**config.mk**
```make
export PLATFORM = ihp-sg13g2
export DESIGN_NAME = bus_cycle_initiator
export DESIGN_NICKNAME = d
export VERILOG_FILES = /design/src/rtl/bus_cycle_initiator.sv
export SDC_FILE = /design/constraint.sdc
export NUM_CORES = 1
export LEC_CHECK = 0
export ABC_AREA = 1
export BUFFER_PORTS_ARGS = -buffer_cell sg13g2_buf_2
export CORE_MARGIN = 35
export CORE_UTILIZATION = 52
export DETAILED_ROUTE_END_ITERATION = 7
export PLACE_DENSITY = 0.81
export SLEW_MARGIN = 10
export SYNTH_ARGS = -nofsm -noshare
export SYNTH_HDL_FRONTEND = slang
export SYNTH_SLANG_ARGS = --single-unit
```
**constraint.sdc**
```tcl
create_clock -name CLK -period 1.7 [get_ports CLK]
set_clock_uncertainty 0.05 [all_clocks]
set_input_delay 0.17 -clock CLK [delete_from_list [all_inputs] [get_ports CLK]]
set_output_delay 0.17 -clock CLK [all_outputs]
set_load 0.03 [all_outputs]
```
**src/rtl/bus_cycle_initiator.sv**
```systemverilog
// Minimum-mode 8088 bus master: turns one transfer request into a
// T1-T2-T3-(Tw)-T4 cycle on the multiplexed A/AD bus with registered strobes.
module bus_cycle_initiator #(
  parameter int MAX_WAIT = 15
) (
  input  logic        CLK,
  input  logic        RESET,
  input  logic        REQ,
  input  logic        REQ_IO,
  input  logic        REQ_WRITE,
  input  logic [19:0] REQ_ADDR,
  input  logic [7:0]  REQ_WDATA,
  output logic        BUSY,
  output logic        DONE,
  output logic        ERR,
  output logic [7:0]  RDATA,
  input  logic        READY,
  output logic [11:0] A,
  output logic [7:0]  AD_OUT,
  output logic        AD_OE,
  input  logic [7:0]  AD_IN,
  output logic        ALE,
  output logic        IOM,
  output logic        RD_n,
  output logic        WR_n,
  output logic        DTR,
  output logic        DEN
);

  localparam logic [2:0] IDLE = 3'd0;
  localparam logic [2:0] T1   = 3'd1;
  localparam logic [2:0] T2   = 3'd2;
  localparam logic [2:0] T3   = 3'd3;
  localparam logic [2:0] TW   = 3'd4;
  localparam logic [2:0] T4   = 3'd5;

  localparam logic [7:0] MAX_WAIT_C = 8'(MAX_WAIT);

  logic [2:0]  state_q, state_d;
  logic [7:0]  waitCnt_q, waitCnt_d;
  logic [7:0]  wdata_q, wdata_d;
  logic        busy_q, busy_d;
  logic        done_q, done_d;
  logic        err_q, err_d;
  logic [7:0]  rdata_q, rdata_d;
  logic [11:0] addrHi_q, addrHi_d;
  logic [7:0]  adOut_q, adOut_d;
  logic        adOe_q, adOe_d;
  logic        ale_q, ale_d;
  logic        iom_q, iom_d;
  logic        rdN_q, rdN_d;
  logic        wrN_q, wrN_d;
  logic        dtr_q, dtr_d;
  logic        denN_q, denN_d;

  // Outputs are computed for the state being entered, so every pin is a flop.
  // DTR doubles as the captured write flag and IOM as the captured I/O flag.
  always_comb begin
    state_d   = state_q;
    waitCnt_d = waitCnt_q;
    wdata_d   = wdata_q;
    busy_d    = busy_q;
    done_d    = done_q;
    err_d     = err_q;
    rdata_d   = rdata_q;
    addrHi_d  = addrHi_q;
    adOut_d   = adOut_q;
    adOe_d    = adOe_q;
    ale_d     = ale_q;
    iom_d     = iom_q;
    rdN_d     = rdN_q;
    wrN_d     = wrN_q;
    dtr_d     = dtr_q;
    denN_d    = denN_q;

    case (state_q)
      IDLE: begin
        if (REQ) begin
          state_d   = T1;
          busy_d    = 1'b1;
          err_d     = 1'b0;
          waitCnt_d = 8'd0;
          wdata_d   = REQ_WDATA;
          ale_d     = 1'b1;
          addrHi_d  = REQ_IO ? {4'h0, REQ_ADDR[15:8]} : REQ_ADDR[19:8];
          adOut_d   = REQ_ADDR[7:0];
          adOe_d    = 1'b1;
          iom_d     = REQ_IO;
          dtr_d     = REQ_WRITE;
        end
      end
      T1: begin
        state_d = T2;
        ale_d   = 1'b0;
        denN_d  = 1'b0;
        if (dtr_q) begin
          adOut_d = wdata_q;
          adOe_d  = 1'b1;
          wrN_d   = 1'b0;
        end else begin
          adOe_d  = 1'b0;
          rdN_d   = 1'b0;
        end
      end
      T2: begin
        state_d = T3;
      end
      T3, TW: begin
        if (READY || (waitCnt_q >= MAX_WAIT_C)) begin
          state_d = T4;
          done_d  = 1'b1;
          rdN_d   = 1'b1;
          wrN_d   = 1'b1;
          denN_d  = 1'b1;
          adOe_d  = 1'b0;
          if (!READY) begin
            err_d   = 1'b1;
            rdata_d = 8'h00;
          end else if (!dtr_q) begin
            rdata_d = AD_IN;
          end
        end else begin
          state_d   = TW;
          waitCnt_d = waitCnt_q + 8'd1;
        end
      end
      T4: begin
        state_d = IDLE;
        busy_d  = 1'b0;
        done_d  = 1'b0;
        dtr_d   = 1'b1;
      end
      default: begin
        state_d = IDLE;
      end
    endcase
  end

  always_ff @(posedge CLK or posedge RESET) begin
    if (RESET) begin
      state_q   <= IDLE;
      waitCnt_q <= 8'd0;
      wdata_q   <= 8'h00;
      busy_q    <= 1'b0;
      done_q    <= 1'b0;
      err_q     <= 1'b0;
      rdata_q   <= 8'h00;
      addrHi_q  <= 12'h000;
      adOut_q   <= 8'h00;
      adOe_q    <= 1'b0;
      ale_q     <= 1'b0;
      iom_q     <= 1'b0;
      rdN_q     <= 1'b1;
      wrN_q     <= 1'b1;
      dtr_q     <= 1'b1;
      denN_q    <= 1'b1;
    end else begin
      state_q   <= state_d;
      waitCnt_q <= waitCnt_d;
      wdata_q   <= wdata_d;
      busy_q    <= busy_d;
      done_q    <= done_d;
      err_q     <= err_d;
      rdata_q   <= rdata_d;
      addrHi_q  <= addrHi_d;
      adOut_q   <= adOut_d;
      adOe_q    <= adOe_d;
      ale_q     <= ale_d;
      iom_q     <= iom_d;
      rdN_q     <= rdN_d;
      wrN_q     <= wrN_d;
      dtr_q     <= dtr_d;
      denN_q    <= denN_d;
    end
  end

  assign BUSY   = busy_q;
  assign DONE   = done_q;
  assign ERR    = err_q;
  assign RDATA  = rdata_q;
  assign A      = addrHi_q;
  assign AD_OUT = adOut_q;
  assign AD_OE  = adOe_q;
  assign ALE    = ale_q;
  assign IOM    = iom_q;
  assign RD_n   = rdN_q;
  assign WR_n   = wrN_q;
  assign DTR    = dtr_q;
  assign DEN    = denN_q;

endmodule

```
==> flow_metrics.py, run 1 <==
metrics = {
    "timing": {
        "hold_slack_ns": 0.0129,
        "timing.max_slew.rel_slack_pct": 80.3,
        "setup_total_negative_slack_ns": 0,
        "drv_fanout": 1,
        "grt_setup_unrepaired": "no",
        "period_minus_slack_ns": 1.28,
        "timing_worst_slew_pin_value_ns": 0.495,
        "layout_worst_path_cycle_share_pct": 75.1,
        "setup_viol": 0,
        "max_freq_mhz": 783,
        "finalHoldViolations": 0,
        "timing.final.max_slew_violations": 0,
    },
    "clock_network": {
        "post_cts_resize_count": 0,
        "cts.repair_timing.setup_buffer_count": 0,
        "cts-hold-fix-buffers": 23,
        "tritoncts.num_buffers": 17,
        "cts.reportedPaths.clkPinSlew_ns": 0.03,
        "clock-root-buffer": "sg13g2_buf_4",
        "tritoncts_num_sinks": 57,
        "cts_tree": "done",
        "cts-htree-levels": 4,
        "worst_skew_pair.late_latency_ns": 0.32,
        "cts_max_path_buffers": 2,
    },
    "route": {
        "drt_first_pass_iters": 4,
        "routed_via_count": 2244,
        "route.final.wire_length_microns": 10900,
        "viasPerCell": 5.32,
        "drc_violation_total_after_the_first_tritonroute_iteration": 145,
        "routed_wire_length_per_instance_microns": 25.9,
        "antenna_violating_nets_post_route": 0,
        "post-route-drc-count": 0,
    },
    "setup_path": {
        "reg2reg_slack_ns": 0.42,
        "rr_startpoint": "state_q[1]",
        "rr_endpoint": "RDATA[3]",
        "crit_path_start_kind": "flip-flop",
        "setup.worst_path.class": "flip-flop to flip-flop",
        "reg2reg_depth": 7,
        "critPathRequiredTime_ns": 1.85,
        "critPathCaptureType": "flip-flop",
        "largest_driver_fanout_on_the_critical_path": 8,
        "critPathArrivalTime_ns": 1.43,
    },
    "synth": {
        "post_synth_instance_area_sq_mm": 0.00482,
        "postSynthAreaPerCell_sq_um": 17.1,
        "synth_fp_nets": 323,
        "synth.lib_cells_used.distinct": 24,
        "synthFlopType": "sg13g2_dfrbpq_1",
        "synthesized_flop_and_latch_total": 57,
        "cells_after_synthesis": 281,
        "yosysWarnings": 1,
        "synth_sequential_area_ratio_pct": 58.0,
    },
    "power_and_ir_drop": {
        "design_power_total_mw": 5.62,
        "cellLeakagePower_nw": 197,
        "power_density_mw_per_mm2": 880,
        "ir_drop_v": 0.0108,
    },
    "die": {
        "io-pin-count": 80,
        "fp.dieH_microns": 166,
        "floorplan.rows": 24,
        "tapCellCount": 0,
        "initial_cell_density_of_the_core_pct": 55.3,
        "chipWidth_microns": 166,
        "dieArea_sq_mm": 0.0276,
        "placeableCoreArea_sq_mm": 0.00871,
    },
    "global_route": {
        "grt_start_max_net_pins": 17,
        "grt_overflow_total": 0,
        "grt_first_pass_wirelength_microns": 16300,
        "via_count_of_the_first_global_routing_pass": 2345,
        "grt_use_total_pct": 5.36,
        "initial_antenna_violation_count": 0,
    },
    "job": {
        "cap_viol_max_count": 0,
    },
    "placement": {
        "place.port_buffers": 79,
        "gp_congestion": 0.522,
        "hpwl_microns": 8460,
        "dpl-instance-area_sq_mm": 0.00556,
    },
    "layout": {
        "fill_cells": 382,
        "design_area_sq_mm": 0.00638,
        "n_antenna_cell": 0,
        "area_growth_pct": 32.5,
        "num-nets-final": 459,
        "post-route-util_pct": 73.3,
        "post_route_cells_drive_above_1_share_pct": 31.8,
    },
    "min_path": {
        "launch_point_of_the_worst_hold_path": "REQ_ADDR[0]",
        "hold-path-endpoint": "AD_OUT[0]",
        "whs_path_depth": 3,
        "hold_path_class": "input pin to flip-flop",
    },
    "run_status": {
        "outcome": "complete, but fails checks",
        "violations": "fanout limit",
    },
}
==> cell usage after synthesis (3+ instances only) <==
cell | n | area [sq um]
sg13g2_a21oi_1 | 29 | 263
sg13g2_buf_2 | 3 | 27.2
sg13g2_buf_4 | 5 | 72.6
sg13g2_dfrbpq_1 | 57 | 2790
sg13g2_inv_1 | 36 | 196
sg13g2_inv_2 | 4 | 29.0
sg13g2_mux2_1 | 8 | 145
sg13g2_nand2_1 | 33 | 240
sg13g2_nand2_2 | 23 | 250
sg13g2_nand3_1 | 5 | 45.4
sg13g2_nand4_1 | 12 | 131
sg13g2_nor2_1 | 30 | 218
sg13g2_nor2_2 | 5 | 54.4
sg13g2_nor2b_2 | 4 | 50.8
sg13g2_nor3_1 | 4 | 36.3
sg13g2_o21ai_1 | 9 | 81.6
==> placed cells by master, fill, tap and decap left out <==
cell type / n
sg13g2_buf_2: 79
sg13g2_dfrbpq_1: 57
sg13g2_inv_1: 43
sg13g2_nand2_1: 33
sg13g2_nor2_1: 30
sg13g2_a21oi_1: 29
sg13g2_buf_1: 26
sg13g2_dlygate4sd3_1: 24
sg13g2_nand2_2: 23
sg13g2_buf_8: 16
sg13g2_nand4_1: 12
sg13g2_o21ai_1: 9
sg13g2_mux2_1: 8
sg13g2_nor2_2: 5
sg13g2_nand3_1: 5
sg13g2_nor2b_2: 4
sg13g2_inv_2: 4
sg13g2_nor3_1: 4
sg13g2_inv_4: 2
sg13g2_nand3b_1: 2
sg13g2_xnor2_1: 2
sg13g2_nor2b_1: 2
sg13g2_xor2_1: 1
sg13g2_a21o_1: 1
sg13g2_buf_4: 1
==> worst max-delay path by stage <==
stage | endpoint | slack (ns) | depth (start not counted) | from
2_1_floorplan | AD_OE | 0.27 | 1 | RESET
3_3_place_gp | wdata_q[1] | 0.47 | 6 | state_q[1]
3_5_place_dp | wdata_q[0] | 0.44 | 6 | state_q[1]
4_1_cts | wdata_q[0] | 0.42 | 6 | state_q[1]
5_1_grt | AD_OUT[6] | 0.28 | 6 | state_q[1]
6_report | RDATA[3] | 0.42 | 7 | state_q[1]
==> registers in the layout, summed over array words and instances (netlist names) <==
| signal | flops |
|---|---|
| BUSY | 1 |
| RDATA | 8 |
| wdata_q | 8 |
| ERR | 1 |
| DTR | 1 |
| waitCnt_q | 8 |
| IOM | 1 |
| A | 12 |
| WR_n | 1 |
| DEN | 1 |
| AD_OUT | 8 |
| RD_n | 1 |
| AD_OE | 1 |
| DONE | 1 |
| state_q | 3 |
| ALE | 1 |
==> routing by layer <==
| layer | track usage [%] | up-vias | wire length (microns) | share of wire (%) |
|---|---|---|---|---|
| Metal5 | 0 | - | 0 | 0 |
| Metal4 | 0 | 0 | 235 | 2.1 |
| Metal3 | 7.66 | 34 | 4300 | 39 |
| Metal2 | 14.5 | 996 | 6400 | 58 |
| Metal1 | - | 1214 | - | - |
==> critical path: stages, from the launching register on <==
cell and delay (ns):
sg13g2_dfrbpq_1 0.22, sg13g2_inv_2 0.06, sg13g2_nand2_2 0.06, sg13g2_o21ai_1 0.12, sg13g2_buf_1 0.19, sg13g2_buf_1 0.22
sg13g2_nand4_1 0.19, sg13g2_nand2_2 0.06
==> layout make-up <==
cell class,instances,area [sq um],share of cell area (%)
clock buffers,17,392,6.14
flip-flops and latches,57,2790,43.8
repair buffers,129,1300,20.3
inverters,42,247,3.87
multi-input cells,170,1610,25.3
clock inverters,7,38.1,0.597
==> logic make-up (layout without fill, tap and decap cells) <==
kind of cell / after synthesis / count (layout) / share of synthesized area (%)
buf+inv: 54 / 195 / 8.48
compound gates: 39 / 39 / 7.42
flops: 57 / 57 / 58.0
simple gates: 120 / 120 / 22.2
mux: 8 / 8 / 3.01
xor+xnor: 3 / 3 / 0.904
==> per-stage QoR <==
step,setup slack [ns],cells
finish,0.423,422
global route,0.279,422
CTS,0.421,421
detailed placement,0.435,374
global placement,0.474,374
floorplan,0.273,281
==> power by group <==
| group | total, mW | internal [mW] | switching (mW) |
|---|---|---|---|
| clock | 1.11 | 0.719 | 0.388 |
| sequential | 2.75 | 2.57 | 0.183 |
| combinational | 1.76 | 0.632 | 1.13 |
| total | 5.62 | 3.92 | 1.70 |
(Power assumes the default switching activity.)
==> run 2, diff against run 1 <==
==> constraint.sdc (replaced) <==
create_clock -name CLK -period 1.2 [get_ports CLK]
set_clock_uncertainty 0.05 [all_clocks]
set_input_delay 0.12 -clock CLK [delete_from_list [all_inputs] [get_ports CLK]]
set_output_delay 0.12 -clock CLK [all_outputs]
set_load 0.03 [all_outputs]
==> flow_metrics.py, run 2 (same netlist as run 1, synthesis figures left out) <==
metrics = {
    "run_status": {
        "outcome": "complete, but fails checks",
        "violations": "fanout limit",
    },
    "global_route": {
        "grt_start_max_net_pins": 17,
        "grt_first_pass_wirelength_microns": 17600,
        "grt_use_total_pct": 5.74,
        "via_count_of_the_first_global_routing_pass": 2412,
        "grt_overflow_total": 0,
        "initial_antenna_violation_count": 0,
    },
    "die": {
        "fp.dieH_microns": 166,
        "dieArea_sq_mm": 0.0276,
        "io-pin-count": 80,
        "chipWidth_microns": 166,
        "initial_cell_density_of_the_core_pct": 55.3,
        "floorplan.rows": 24,
        "tapCellCount": 0,
        "placeableCoreArea_sq_mm": 0.00871,
    },
    "clock_network": {
        "cts.reportedPaths.clkPinSlew_ns": 0.03,
        "worst_skew_pair.late_latency_ns": 0.33,
        "tritoncts.num_buffers": 17,
        "cts-htree-levels": 4,
        "cts_tree": "done",
        "cts_max_path_buffers": 2,
        "clock-root-buffer": "sg13g2_buf_4",
        "tritoncts_num_sinks": 57,
    },
    "setup_path": {
        "rr_startpoint": "state_q[0]",
        "critPathArrivalTime_ns": 1.28,
        "rr_endpoint": "AD_OUT[6]",
        "setup.worst_path.class": "flip-flop to flip-flop",
        "cp_cell_sequence": "inv_2 > nor2_2 > nand2_1 > nor2_1 > inv_1 > nand2_2 > buf_8 > buf_2 > nor2_1 > a21oi_1",
        "largest_driver_fanout_on_the_critical_path": 8,
        "crit_path_start_kind": "flip-flop",
        "cpMostUsedCell": "sg13g2_nor2_1",
        "critical-path-max-stage-delay_ns": 0.21,
        "critPathCaptureType": "flip-flop",
        "critPathSlowestCell": "sg13g2_dfrbpq_2",
        "reg2reg_slack_ns": 0.06,
        "critPathRequiredTime_ns": 1.34,
        "reg2reg_depth": 10,
    },
    "power_and_ir_drop": {
        "ir_drop_v": 0.00915,
        "power_density_mw_per_mm2": 1220,
        "cellLeakagePower_nw": 190,
    },
    "route": {
        "metal4WireLength_microns": 260,
        "routed_wire_length_per_instance_microns": 27.2,
        "antenna_violating_nets_post_route": 0,
        "routed_via_count": 2403,
        "viasPerCell": 5.44,
        "post-route-drc-count": 0,
        "drc_violation_total_after_the_first_tritonroute_iteration": 122,
        "dr_wl_metal3_microns": 4490,
        "wirelength_metal2_microns": 7260,
        "route.final.wire_length_microns": 12000,
        "drt_first_pass_iters": 4,
    },
    "placement": {
        "dpl-instance-area_sq_mm": 0.00562,
        "gp_congestion": 0.519,
        "place.port_buffers": 79,
        "hpwl_microns": 8550,
    },
    "min_path": {
        "launch_point_of_the_worst_hold_path": "AD_IN[0]",
        "hold_path_class": "input pin to flip-flop",
        "hold-path-endpoint": "RDATA[0]",
        "whs_path_depth": 5,
    },
    "layout": {
        "largest_register_ffs": 12,
        "mostFrequentLayoutCell": "sg13g2_buf_2",
        "post-route-util_pct": 77.2,
        "design_area_sq_mm": 0.00672,
        "fill_cells": 333,
        "area_growth_pct": 39.6,
        "post_route_cells_drive_above_1_share_pct": 34.2,
        "layout_common_cells": "sg13g2_buf_2 (89), sg13g2_dfrbpq_1 (55), sg13g2_inv_1 (42)",
        "num-nets-final": 479,
        "n_antenna_cell": 0,
    },
    "timing": {
        "setup_viol": 0,
        "hold_slack_ns": 0.0152,
        "timing.final.max_slew_violations": 0,
        "timing.max_slew.rel_slack_pct": 90.5,
        "timing_worst_slew_pin_value_ns": 0.237,
        "finalHoldViolations": 0,
        "period_minus_slack_ns": 1.14,
        "layout_worst_path_cycle_share_pct": 95.0,
        "drv_fanout": 1,
        "max_freq_mhz": 877,
        "grt_setup_unrepaired": "no",
    },
    "job": {
        "cap_viol_max_count": 0,
    },
}
-- run 2: cell count changes in the layout (fill, tap and decap cells not counted), sizes merged --
cell,before,now
buf,122,128
dlygate4sd3,24,38
-- run 2: how the worst max path moves through the flow --
| stage | startpoint | to | slack (ns) | cells past startpoint |
|---|---|---|---|---|
| 3_5_place_dp | state_q[1] | AD_OUT[0] | -0.001 | 8 |
| 4_1_cts | state_q[1] | AD_OUT[0] | 0.04 | 8 |
| 2_1_floorplan | waitCnt_q[0] | RDATA[0] | 0.25 | 9 |
| 5_1_grt | state_q[0] | AD_OUT[6] | 0.01 | 10 |
| 6_report | state_q[0] | AD_OUT[6] | 0.06 | 10 |
| 3_3_place_gp | state_q[1] | RDATA[4] | 0.14 | 6 |
-- run 2: metrics by stage --
| stage | setup WS (ns) | total power, mW | cells | setup TNS, ns |
|---|---|---|---|---|
| 6_report | 0.0595 | 8.21 | 442 | 0 |
| 5_1_grt | 0.00997 | 8.61 | 442 | 0 |
| 4_1_cts | 0.0360 | 8.13 | 439 | 0 |
| 3_5_place_dp | -0.00128 | 6.46 | 377 | -0.00128 |
| 3_3_place_gp | 0.136 | 6.36 | 376 | 0 |
| 2_1_floorplan | 0.248 | 5.60 | 281 | 0 |
-- run 2: per-layer routing --
layer   track usage [%]  vias up  share of wire (%)
Metal1                -     1251                  -
Metal2             16.1     1108                 60
Metal3             7.65       44                 37
Metal4            0.109        0                2.2
Metal5                0        -                  0
-- run 2: worst max-delay path, delay by kind of cell, from the launching register on --
kind                   cells  cell delay, ns
AND/OR/NAND/NOR            5            0.34
flip-flops                 1            0.21
AO/OA/AOI/OAI              1            0.09
buffers and inverters      4            0.31
-- run 2: area by class of cell --
| class | instances | area (sq um) | share of cell area, % |
|---|---|---|---|
| Clock buffer | 17 | 392 | 5.83 |
| Clock inverter | 7 | 38.1 | 0.567 |
| Inverter | 42 | 249 | 3.70 |
| Multi-Input combinational cell | 170 | 1610 | 24.0 |
| Sequential cell | 57 | 2800 | 41.6 |
| Timing Repair Buffer | 149 | 1630 | 24.3 |
-- run 2: report_power, final --
group | internal [mW] | switching [mW] | total [mW]
logic | 1.03 | 1.70 | 2.72
clock network | 1.02 | 0.557 | 1.58
registers | 3.64 | 0.272 | 3.92
-- run 2: what timing repair did --
item | CTS | global route
setup buffers | 0 | 3
endpoints found under the setup margin | 2 | 21
endpoints found under the hold margin | 38 | 0
hold buffers | 38 | 0
pin swaps | 0 | 5
resized for setup | 1 | 10
